$ cat config.mk
export PLATFORM = asap7
export DESIGN_NAME = chan_merge_buf
export DESIGN_NICKNAME = d
export VERILOG_FILES = /design/src/rtl/chan_merge_buf.sv
export SDC_FILE = /design/constraint.sdc
export NUM_CORES = 1
export LEC_CHECK = 0
export ABC_AREA = 0
export BUFFER_PORTS_ARGS = -buffer_cell BUFx4_ASAP7_75t_R
export CAP_MARGIN = 0
export CORE_MARGIN = 3
export CORE_UTILIZATION = 38
export CORNER = TC
export CTS_BUF_LIST = BUFx4_ASAP7_75t_R BUFx8_ASAP7_75t_R
export CTS_CLUSTER_SIZE = 24
export DETAILED_ROUTE_END_ITERATION = 10
export GPL_TIMING_DRIVEN = 1
export PLACE_DENSITY = 0.55
export SLEW_MARGIN = 20
export SYNTH_ARGS = -nofsm -noshare
export SYNTH_HDL_FRONTEND = slang
export SYNTH_SLANG_ARGS = --single-unit
$ cat constraint.sdc
# times in ps, capacitances in fF
create_clock -name clk -period 400 [get_ports clk]
set_clock_uncertainty 5 [all_clocks]
set_input_delay 80 -clock clk [delete_from_list [all_inputs] [get_ports clk]]
set_output_delay 80 -clock clk [all_outputs]
set_load 3 [all_outputs]
$ cat src/rtl/chan_merge_buf.sv
// Multi-channel merge buffer: per-channel FIFOs feeding a round-robin
// arbiter and a single registered output stage.
module chan_merge_buf #(
    parameter int NUM_CH = 4,
    parameter int DATA_W = 8,
    parameter int DEPTH  = 4,
    parameter int CH_W   = $clog2(NUM_CH)
) (
    input  logic                     clk,
    input  logic                     rst,
    input  logic [NUM_CH-1:0]        in_valid,
    input  logic [NUM_CH*DATA_W-1:0] in_data,
    output logic [NUM_CH-1:0]        in_ready,
    input  logic [NUM_CH-1:0]        ch_enable,
    output logic                     out_valid,
    output logic [DATA_W-1:0]        out_data,
    output logic [CH_W-1:0]          out_ch,
    input  logic                     out_ready,
    output logic [NUM_CH-1:0]        fifo_empty
);

    localparam int AW = $clog2(DEPTH);

    logic [DATA_W-1:0] mem [NUM_CH][DEPTH];
    logic [AW:0]       wptr [NUM_CH];
    logic [AW:0]       rptr [NUM_CH];

    logic [NUM_CH-1:0] full;
    logic [NUM_CH-1:0] empty;
    logic [NUM_CH-1:0] eligible;
    logic [NUM_CH-1:0] wr_en;
    logic              ready_en;
    logic [CH_W-1:0]   last_grant;
    logic [CH_W-1:0]   grant;
    logic              grant_found;
    logic              load;

    always_comb begin
        full  = '0;
        empty = '0;
        for (int unsigned i = 0; i < NUM_CH; i++) begin
            empty[i] = (wptr[i] == rptr[i]);
            full[i]  = (wptr[i][AW] != rptr[i][AW]) &&
                       (wptr[i][AW-1:0] == rptr[i][AW-1:0]);
        end
    end

    // ready_en keeps in_ready low for the first cycle after reset, purely from flops
    assign in_ready   = ready_en ? ~full : '0;
    assign wr_en      = in_valid & in_ready;
    assign fifo_empty = empty;
    assign eligible   = ~empty & ch_enable;

    always_comb begin
        logic [CH_W-1:0] cand;
        grant       = '0;
        grant_found = 1'b0;
        cand        = '0;
        for (int unsigned k = 0; k < NUM_CH; k++) begin
            cand = CH_W'((32'(last_grant) + 32'd1 + k) % NUM_CH);
            if (!grant_found && eligible[cand]) begin
                grant       = cand;
                grant_found = 1'b1;
            end
        end
    end

    assign load = (!out_valid || out_ready) && grant_found;

    always_ff @(posedge clk) begin
        for (int unsigned i = 0; i < NUM_CH; i++) begin
            if (wr_en[i]) begin
                mem[i][wptr[i][AW-1:0]] <= in_data[i*DATA_W +: DATA_W];
            end
        end
    end

    always_ff @(posedge clk) begin
        if (rst) begin
            ready_en   <= 1'b0;
            out_valid  <= 1'b0;
            out_data   <= '0;
            out_ch     <= '0;
            last_grant <= CH_W'(NUM_CH - 1);
            for (int unsigned i = 0; i < NUM_CH; i++) begin
                wptr[i] <= '0;
                rptr[i] <= '0;
            end
        end else begin
            ready_en <= 1'b1;
            for (int unsigned i = 0; i < NUM_CH; i++) begin
                if (wr_en[i]) begin
                    wptr[i] <= wptr[i] + (AW+1)'(1);
                end
            end
            if (load) begin
                out_valid     <= 1'b1;
                out_data      <= mem[grant][rptr[grant][AW-1:0]];
                out_ch        <= grant;
                last_grant    <= grant;
                rptr[grant]   <= rptr[grant] + (AW+1)'(1);
            end else if (out_ready) begin
                out_valid <= 1'b0;
            end
        end
    end

endmodule
==> reports/results.tsv, run 1 <==
stage	metric	value	unit
run_status	status	finished clean	
placement	dp.cells	1053	
grt	gr-total-overflow	0	
timing	fin_crit_sh	0.979	
cells_and_area	layout_commonest_cell	OA21x2	
clock_tree	cts_buffer_depth	2	
logic_synthesis	synth_seq_cells	166	
timing	max_freq	2.55	GHz
timing	fin_setup_tns	0	ps
die	io_pins	62	
route	wl_per_cell	2.78	um
logic_synthesis	ys_seq_area_frac	0.396	
placement	place_area	131	um2
critical_path	crit_path_end_kind	flop	
min_path	worstHoldStart	in_data[4]	
critical_path	path_cells	XNOR2x1 > AO31x2 > AO32x2 > BUFx6f > OR2x2 > BUFx12f > AND3x1 > OR4x1 > AO21x1 > AOI221x1	
critical_path	cp-start-kind	flop	
timing	layout_min_cycle_time	392	ps
grt	grt_pass1_vias	7225	
run	maxCapViolCount	0	
critical_path	cp_top_family	compound AO/OA/AOI/OAI gates	
critical_path	crit_path_start	wptr[3][0]$_SDFFCE_PN0P_	
critical_path	worst-path-buf-inv	2	
placement	gp_congestion	0.593	
critical_path	critPathSlowestCell	DFFHQNx1	
grt	grt_pass1_wl	4380	um
critical_path	timing.rr.start	wptr[3][0]$_SDFFCE_PN0P_	
timing	relSlewSlack	0.682	
timing	tightest_slew	102	ps
die	die_y	23.9	um
cells_and_area	fin_area	139	um2
pwr	p_leak	0.127	uW
clock_tree	clock-sinks	166	
cells_and_area	area_growth_syn_to_layout	13.6	%
route	vias	8149	
route	ant_nets	0	
clock_tree	cts_tree	built	
die	core-area	314	um2
clock_tree	root_buffer	BUFx4	
route	drc	0	
cells_and_area	final-instance-count-excl-fill	1095	
logic_synthesis	syn_nets	937	
timing	hold_viol	0	
cells_and_area	drive_gt1_frac	0.413	
logic_synthesis	ys_warn_count	1	
grt	grt_usage	0.0632	
clock_tree	htreeDepth	4	
route	drt-initial-drc-count	156	
timing	rsz0062_at_grt	yes	
critical_path	path_class	reg2reg	
timing	drv_slew	0	
die	die_area	573	um2
placement	port_buffers	61	
cells_and_area	final_core_util	0.443	
critical_path	worstPathArrival	454	ps
placement	place_hpwl	2290	um
critical_path	cpPeakStageDelay	66	ps
logic_synthesis	synth_cell_type_count	31	
clock_tree	cts_inserted_buffers	17	
timing	setup_violations	0	
logic_synthesis	syn_inst	894	
logic_synthesis	avgSynthCellArea	0.137	um2
grt	grt_max_degree	39	
critical_path	crit_required	463	ps
pwr	powerDensity	17700	nW/um2
clock_tree	hold_buffers	0	
route	finalWirelength	3050	um
cells_and_area	final_cell_mix	OA21x2 (167), DFFHQNx1 (166), NAND2x1 (149)	
clock_tree	clk_pin_slew_worst_paths	26	ps
die	initial_core_util	0.390	
die	num_rows	65	
clock_tree	clock_latency	85	ps
cells_and_area	nNetsFinal	995	
critical_path	crit_fanout	32	
route	first_pass_iters	4	
pwr	ir_drop	5660	uV
cells_and_area	diodes	0	
pwr	p_total	2460	uW
route	viasPerCell	7.44	
logic_synthesis	synthesis.area	122	um2
cells_and_area	fill_cells	1550	
min_path	hold_class	in2reg	
die	die_width	23.9	um
## logic make-up after synthesis
kind of cell,after synthesis,share of synthesized area
buffers and inverters,101,0.0554
and+or+nand+nor,303,0.222
xor gates and xnor gates,28,0.0371
DFF,166,0.396
AOI/OAI and AO/OA,296,0.290
## power by group
| part | switching [uW] | leakage [uW] | internal (uW) |
|---|---|---|---|
| Clock | 238 | 0.00671 | 173 |
| Combinational | 657 | 0.0836 | 591 |
| Sequential | 98.4 | 0.0369 | 706 |
## final timing paths
kind | endpoint | slack (ps) | depth (start not counted)
hold / removal | mem[0][20]$_DFFE_PP_ | 20 | 2
hold reg to reg | mem[2][30]$_DFFE_PP_ | 60 | 2
setup reg to reg | out_data[0]$_SDFFE_PP0P_ | 8 | 10
setup / recovery | out_data[0]$_SDFFE_PP0P_ | 8 | 10
## cell usage after synthesis, drive strengths merged
master | instances | area (um2)
AOI21 | 20 | 2.33
OA31 | 3 | 0.656
AND2 | 16 | 1.46
BUF | 72 | 5.51
AO32 | 1 | 0.131
AO21 | 37 | 3.24
NAND2 | 149 | 13.0
AND3 | 78 | 6.82
NOR2 | 5 | 0.496
AOI211 | 17 | 2.97
AOI221 | 24 | 4.90
AO211 | 3 | 0.700
OR3 | 10 | 0.875
OA21 | 167 | 17.0
AND4 | 7 | 0.714
INV | 29 | 1.27
NOR3 | 2 | 0.321
OA211 | 14 | 1.63
OA221 | 1 | 0.233
AO31 | 5 | 1.17
XNOR2 | 13 | 2.13
OAI21 | 4 | 0.467
OR4 | 16 | 1.63
OR2 | 20 | 1.75
DFFHQN | 166 | 48.4
XOR2 | 15 | 2.41
## what timing repair did
action	in CTS	in global routing
endpoints found under the setup margin	0	12
gates resized for setup	0	2
setup buffers	0	10
## routing by layer
layer | wire [um] | track usage | share of wire
M2 | 1200 | 0.137 | 0.39
M3 | 1500 | 0.126 | 0.49
M4 | 222 | 0.0236 | 0.073
M5 | 127 | 0.0199 | 0.042
M6 | 0 | 0 | 0
M7 | 0 | 0 | 0
## state kept, by name, summed over array words and instances, names as in the netlist
signal and cells:
last_grant 2, mem 128, out_ch 2, out_data 8
out_valid 1, ready_en 1, rptr 12, wptr 12
## worst register-to-register path, stage by stage (launching register included)
cell and delay, ps:
DFFHQNx1 66, XNOR2x1 38, AO31x2 30, AO32x2 45, BUFx6f 24, OR2x2 35
BUFx12f 26, AND3x1 37, OR4x1 35, AO21x1 23, AOI221x1 14
## stage by stage
step / setup slack, ps / hold slack, ps
after detailed placement: 5.94 / 59.6
after global placement: 7.11 / 59.8
final: 8.21 / 20.5
after CTS: 2.48 / 20.2
after global routing: -1.61 / 15.9
after floorplan: 18.5 / 58.5
## final cells by class
| type | instances | area, um2 | area share |
|---|---|---|---|
| clock buffers | 17 | 2.90 | 0.0209 |
| repair buffers | 111 | 11.6 | 0.0839 |
| inverters | 29 | 1.27 | 0.00913 |
| flip-flops and latches | 166 | 48.4 | 0.349 |
| well taps | 130 | 3.79 | 0.0273 |
| multi-input cells | 627 | 67.1 | 0.483 |
| clock inverters | 15 | 3.76 | 0.0271 |
Power figures use the tool's default switching activity.
==> run 2: changes to the inputs <==
--- a/config.mk
+++ b/config.mk
@@ -11,7 +11,7 @@
 export CORE_MARGIN = 3
 export CORE_UTILIZATION = 38
 export CORNER = TC
-export CTS_BUF_LIST = BUFx4_ASAP7_75t_R BUFx8_ASAP7_75t_R
+export CTS_BUF_LIST = BUFx8_ASAP7_75t_R
 export CTS_CLUSTER_SIZE = 24
 export DETAILED_ROUTE_END_ITERATION = 10
 export GPL_TIMING_DRIVEN = 1
==> run 2 against run 1 <==
  * Count of clock-buffer cells in the layout unchanged
  * Routed wire length down 0.13%
  * Die area unchanged
  * Largest cell class unchanged
  * Highest routed layer unchanged
==> reports/results.tsv, run 2 (same netlist as run 1, synthesis figures left out) <==
stage	metric	value	unit	change
clock_tree	cts_tree	built		
cells_and_area	drive_gt1_frac	0.412		-0.00122
critical_path	worstPathArrival	439	ps	-15 ps
timing	hold_viol	0		unchanged
cells_and_area	largest_reg_flops	128		unchanged
timing	timing.final.ws_setup	7.74	ps	-0.471 ps
pwr	p_sw_frac	0.402		-0.000853
die	num_rows	65		unchanged
die	die_area	573	um2	unchanged
grt	gr-total-overflow	0		unchanged
route	vias	8208		+0.72%
grt	grt_pass1_vias	7217		-0.11%
clock_tree	htreeDepth	4		unchanged
timing	setup_violations	0		unchanged
clock_tree	cts_inserted_buffers	17		unchanged
timing	fin_crit_sh	0.981		+0.00118
grt	grt_usage	0.0631		about the same
placement	post-place-ws	5.94	ps	unchanged
route	finalWirelength	3040	um	-0.13%
cells_and_area	nNetsFinal	993		-0.20%
die	die_width	23.9	um	unchanged
die	core-area	314	um2	unchanged
critical_path	cp-start-kind	flop		
critical_path	path_cells	XNOR2x1 > AO31x2 > AO32x2 > BUFx6f > OR2x2 > BUFx12f > AND3x1 > OR4x1 > AO21x1 > AOI221x1		
timing	fin_setup_tns	0	ps	unchanged
route	drt-initial-drc-count	127		-19%
cells_and_area	final_cell_mix	OA21x2 (167), DFFHQNx1 (166), NAND2x1 (149)		
critical_path	crit_path_end_kind	flop		
pwr	sequentialPowerShare	0.326		about the same
route	wl_per_cell	2.78	um	about the same
critical_path	cpPeakStageDelay	66	ps	about the same
min_path	hold_class	in2reg		
pwr	p_leak	0.127	uW	-0.17%
pwr	comb_power_share	0.505		-0.002
pwr	internal-power	1470	uW	+0.28%
route	first_pass_iters	4		unchanged
timing	rsz0062_at_grt	yes		
run_status	status	finished clean		
timing	relSlewSlack	0.672		-0.0109
clock_tree	root_buffer	BUFx8		
cells_and_area	area_growth_syn_to_layout	13.5	%	about the same
run	maxCapViolCount	0		unchanged
placement	place_hpwl	2290	um	unchanged
timing	max_freq	2.55	GHz	-0.12%
pwr	switching_power	993	uW	about the same
grt	grt_max_degree	39		unchanged
pwr	power_frac_clock	0.169		+0.002
critical_path	crit_fanout	32		unchanged
critical_path	crit_required	447	ps	-16 ps
timing	layout_min_cycle_time	392	ps	+0.471 ps
die	initial_core_util	0.390		unchanged
pwr	powerDensity	17800	nW/um2	+0.21%
cells_and_area	diodes	0		unchanged
critical_path	worst-path-buf-inv	2		unchanged
clock_tree	clock_latency	69	ps	-16 ps
route	ant_nets	0		unchanged
route	viasPerCell	7.51		+0.91%
cells_and_area	fill_cells	1548		-0.13%
clock_tree	cts_buffer_depth	2		unchanged
critical_path	critPathSlowestCell	DFFHQNx1		
pwr	ir_drop	5940	uV	+4.9%
timing	tightest_slew	105	ps	+3.48 ps
die	io_pins	62		unchanged
grt	grt_pass1_wl	4380	um	about the same
timing	drv_slew	0		unchanged
placement	gp_congestion	0.593		unchanged
critical_path	cp_top_family	compound AO/OA/AOI/OAI gates		
clock_tree	clk_pin_slew_worst_paths	24	ps	about the same
cells_and_area	layout_commonest_cell	OA21x2		
clock_tree	hold_buffers	0		unchanged
die	die_y	23.9	um	unchanged
critical_path	path_class	reg2reg		
route	drc	0		unchanged
placement	port_buffers	61		unchanged
clock_tree	clock-sinks	166		unchanged
## run 2: cell count changes in the layout (fill, tap and decap cells not counted)
| cell | delta |
|---|---|
| BUFx8 | +1 |
| BUFx3 | -2 |
| BUFx4 | -1 |
## run 2: repair_timing
| action | 4_1_cts | 5_1_grt |
|---|---|---|
| resized for setup | 0 | 2 |
| setup buffers | 0 | 8 |
| endpoints found under the setup margin | 0 | 12 |
## run 2: worst paths after layout
kind	end	depth (start not counted)	from	slack (ps)
setup reg to reg	out_data[0]$_SDFFE_PP0P_	10	wptr[3][0]$_SDFFCE_PN0P_	8
setup / recovery	out_data[0]$_SDFFE_PP0P_	10	wptr[3][0]$_SDFFCE_PN0P_	8
hold / removal	mem[0][20]$_DFFE_PP_	2	in_data[4]	37
hold reg to reg	mem[3][11]$_DFFE_PP_	2	mem[3][11]$_DFFE_PP_	60
## run 2: stage by stage
step	area (um2)	util	hold slack, ps	power, uW	cells
CTS	138	0.440	36.4	2460	1085
global route	139	0.442	33.7	2550	1093
floorplan	122	-	58.5	1810	894
finish	139	0.442	37.0	2470	1093
global placement	131	0.418	59.8	2060	1053
detailed placement	131	0.418	59.6	2050	1053
## run 2: layer usage
layer	wire length, um	global-route usage	up-vias	part of all wire
M6	0	0	0	0
M7	0	0	-	0
M3	1490	0.127	320	0.49
M5	128	0.0207	0	0.042
M4	215	0.0215	61	0.071
M1	-	-	3225	-
M2	1200	0.137	4602	0.40
## run 2: cell type report
class                      count  area, um2  area share
tap                          130       3.79      0.0273
sequential                   166       48.4       0.349
inverter                      29       1.27     0.00914
timing repair buffer         109       11.5      0.0827
clock buffer                  17       2.97      0.0214
multi-input combinational    627       67.1       0.484
clock inverter                15       3.76      0.0271
## run 2: power by group through the flow
stage	combinational, uW	sequential, uW	clock, uW
2_1_floorplan	1000	811	0
3_3_place_gp	1230	828	0
3_5_place_dp	1230	827	0
4_1_cts	1230	807	421
5_1_grt	1300	812	436
6_report	1250	805	416
==> run 3: changes to the inputs <==
--- a/config.mk
+++ b/config.mk
@@ -9,13 +9,13 @@
 export BUFFER_PORTS_ARGS = -buffer_cell BUFx4_ASAP7_75t_R
 export CAP_MARGIN = 0
 export CORE_MARGIN = 3
-export CORE_UTILIZATION = 38
+export CORE_UTILIZATION = 55
 export CORNER = TC
 export CTS_BUF_LIST = BUFx8_ASAP7_75t_R
 export CTS_CLUSTER_SIZE = 24
 export DETAILED_ROUTE_END_ITERATION = 10
 export GPL_TIMING_DRIVEN = 1
-export PLACE_DENSITY = 0.55
+export PLACE_DENSITY = 0.74
 export SLEW_MARGIN = 20
 export SYNTH_ARGS = -nofsm -noshare
 export SYNTH_HDL_FRONTEND = slang
==> constraint.sdc (replaced) <==
# times in ps, capacitances in fF
create_clock -name clk -period 400 [get_ports clk]
set_clock_uncertainty 5 [all_clocks]
set_input_delay 0 -clock clk [delete_from_list [all_inputs] [get_ports clk]]
set_output_delay 0 -clock clk [all_outputs]
set_load 3 [all_outputs]
==> run 3 against run 2 <==
  * Critical endpoint is now out_data[6]$_SDFFE_PP0P_
  * Largest cell class unchanged
  * Via count increased by 11%
  * Highest routed layer is now M7
  * First-iteration DRC count rose by 26%
  * Combinational power up 4%
  * Sequential power about the same
  * Count of clock-buffer cells in the layout up 1
  * Cell count up 11%
  * Total power hardly changed
  * Fmax shrank 1.1%
  * Final area increased by 5.5%
  * Critical path depth did not move
==> reports/results.tsv, run 3 (same netlist as run 1, synthesis figures left out) <==
stage	metric	value	unit	change
cells_and_area	fill_cells	1029		-34%
grt	grt_max_degree	58		+49%
cells_and_area	nNetsFinal	1132		+14%
timing	fin_crit_sh	0.991		+0.0107
die	core-area	217	um2	-31%
placement	port_buffers	61		unchanged
die	initial_core_util	0.565		+0.175
clock_tree	cts_tree	built		
placement	place_area	130	um2	-0.78%
timing	hold_ws	1.63	ps	-35.3 ps
cells_and_area	diodes	0		unchanged
pwr	comb_power_share	0.526		+0.021
grt	grt_pass1_vias	8564		+19%
placement	place_hpwl	2180	um	-4.6%
run	maxCapViolCount	0		unchanged
cells_and_area	largest_reg_flops	128		unchanged
pwr	p_leak	0.137	uW	+7.5%
run_status	status	finished clean		
clock_tree	clock_latency	67	ps	-2 ps
critical_path	path_class	reg2reg		
cells_and_area	layout_commonest_cell	OA21x2		
timing	relSlewSlack	0.688		+0.0169
route	viasPerCell	7.55		+0.51%
timing	layout_min_cycle_time	397	ps	+4.27 ps
route	vias	9133		+11%
critical_path	worst-path-buf-inv	2		unchanged
min_path	hold_path_end	mem[3][2]$_DFFE_PP_		
pwr	ir_drop	8400	uV	+41%
clock_tree	root_buffer	BUFx8		
critical_path	crit_path_end_kind	flop		
grt	gr-total-overflow	0		unchanged
clock_tree	cts_buffer_depth	2		unchanged
die	num_rows	54		-17%
grt	grt_usage	0.0806		+0.0174
route	ant_nets	0		unchanged
timing	max_freq	2.52	GHz	-1.1%
cells_and_area	final_cell_mix	OA21x2 (167), DFFHQNx1 (166), NAND2x1 (149)		
critical_path	cpPeakStageDelay	66	ps	about the same
timing	tightest_slew	99.7	ps	-5.40 ps
route	first_pass_iters	4		unchanged
cells_and_area	final-instance-count-excl-fill	1210		+11%
critical_path	rrSetupSlack	3	ps	-4 ps
critical_path	crit_required	445	ps	-2 ps
die	die_y	20.9	um	-13%
pwr	powerDensity	16800	nW/um2	-5.3%
placement	gp_congestion	0.640		+7.9%
timing	rsz0062_at_grt	yes		
route	drc	0		unchanged
grt	grt_pass1_wl	4480	um	+2.3%
timing	setup_violations	0		unchanged
cells_and_area	drive_gt1_frac	0.485		+0.0732
placement	dp.cells	1028		-2.4%
critical_path	cp-start-kind	flop		
critical_path	cp_top_family	compound AO/OA/AOI/OAI gates		
pwr	internal-power	1500	uW	+1.8%
die	io_pins	62		unchanged
clock_tree	clk_pin_slew_worst_paths	19	ps	-5 ps
critical_path	critPathSlowestCell	DFFHQNx1		
pwr	p_sw_frac	0.392		-0.0109
clock_tree	cts_inserted_buffers	17		unchanged
pwr	power_frac_clock	0.148		-0.021
critical_path	path_cells	XNOR2x1 > AO31x2 > AO32x2 > BUFx3 > OR2x2 > BUFx6f > AND3x1 > OR4x1 > AO21x1 > AOI221x1		
timing	hold_viol	0		unchanged
cells_and_area	area_growth_syn_to_layout	19.7	%	
critical_path	rr_worst_depth	10		unchanged
cells_and_area	fin_area	146	um2	+5.5%
critical_path	crit_fanout	19		-41%
die	die_width	20.9	um	-13%
pwr	p_total	2470	uW	about the same
min_path	worstHoldStart	in_data[26]		
route	wl_per_cell	2.46	um	-12%
timing	drv_slew	0		unchanged
critical_path	worstPathArrival	442	ps	+3 ps
critical_path	r2r_end	out_data[6]$_SDFFE_PP0P_		
die	die_area	437	um2	-24%
min_path	min_path_cells	4		+2
critical_path	timing.rr.start	wptr[3][1]$_SDFFCE_PN0P_		
pwr	switching_power	965	uW	-2.8%
pwr	sequentialPowerShare	0.326		about the same
clock_tree	clock-sinks	166		unchanged
route	finalWirelength	2970	um	-2.3%
route	drt-initial-drc-count	160		+26%
clock_tree	htreeDepth	4		unchanged
min_path	hold_class	in2reg		
[run 3: final cells by class]
cell class | instances | area [um2] | area share
Timing Repair Buffer | 248 | 21.7 | 0.148
Inverter | 29 | 1.27 | 0.00866
Clock buffer | 18 | 3.15 | 0.0215
Sequential cell | 166 | 48.4 | 0.331
Tap cell | 108 | 3.15 | 0.0215
Clock inverter | 14 | 1.66 | 0.0114
Multi-Input combinational cell | 627 | 67.1 | 0.458
[run 3: worst reg2reg max path, delay by kind of cell, from the launching register on]
| family | cells | stage delay, ps |
|---|---|---|
| AOI/OAI and AO/OA | 4 | 114 |
| buffers and inverters | 2 | 57 |
| and+or+nand+nor | 3 | 104 |
| xor gates and xnor gates | 1 | 36 |
| DFF | 1 | 66 |
[run 3: layer usage]
layer  up-vias  GRT usage  wire, um
M2        5043      0.162      1000
M7           -          0         1
M1        3505          -         -
M6           2          0         0
M5           6     0.0318       148
M4          79     0.0230       269
M3         498      0.173      1550
[run 3: how the worst max path moves through the flow]
stage	start	end	slack (ps)	depth (start not counted)
final	wptr[3][1]$_SDFFCE_PN0P_	out_data[6]$_SDFFE_PP0P_	3	10
after global routing	wptr[3][1]$_SDFFCE_PN0P_	out_data[7]$_SDFFE_PP0P_	-0.7	10
after CTS	wptr[3][1]$_SDFFCE_PN0P_	out_data[0]$_SDFFE_PP0P_	4	10
after detailed placement	wptr[3][1]$_SDFFCE_PN0P_	out_data[6]$_SDFFE_PP0P_	5	10
after global placement	rptr[1][1]$_SDFFCE_PN0P_	out_data[6]$_SDFFE_PP0P_	11	10
after floorplan	rptr[0][2]$_SDFFCE_PN0P_	out_data[4]$_SDFFE_PP0P_	19	10
[run 3: timing repair]
item                                    CTS  global route
endpoints found under the setup margin    0             8
hold buffers                            139             1
endpoints found under the hold margin   150             4
gates resized for setup                   0             5
setup buffers                             0            10
[run 3: power groups by stage]
stage,logic [uW],registers [uW],clock network (uW)
finish,1300,804,365
global route,1340,811,380
CTS,1250,805,365
detailed placement,1210,823,0
global placement,1200,821,0
floorplan,1000,811,0
[run 3: per-stage QoR]
step / util / worst slack [ps] / setup TNS (ps)
6_report: 0.676 / 3.46 / 0
2_1_floorplan: - / 18.5 / 0
5_1_grt: 0.676 / -0.701 / -1.08
3_3_place_gp: 0.601 / 10.6 / 0
3_5_place_dp: 0.601 / 4.81 / 0
4_1_cts: 0.670 / 3.93 / 0
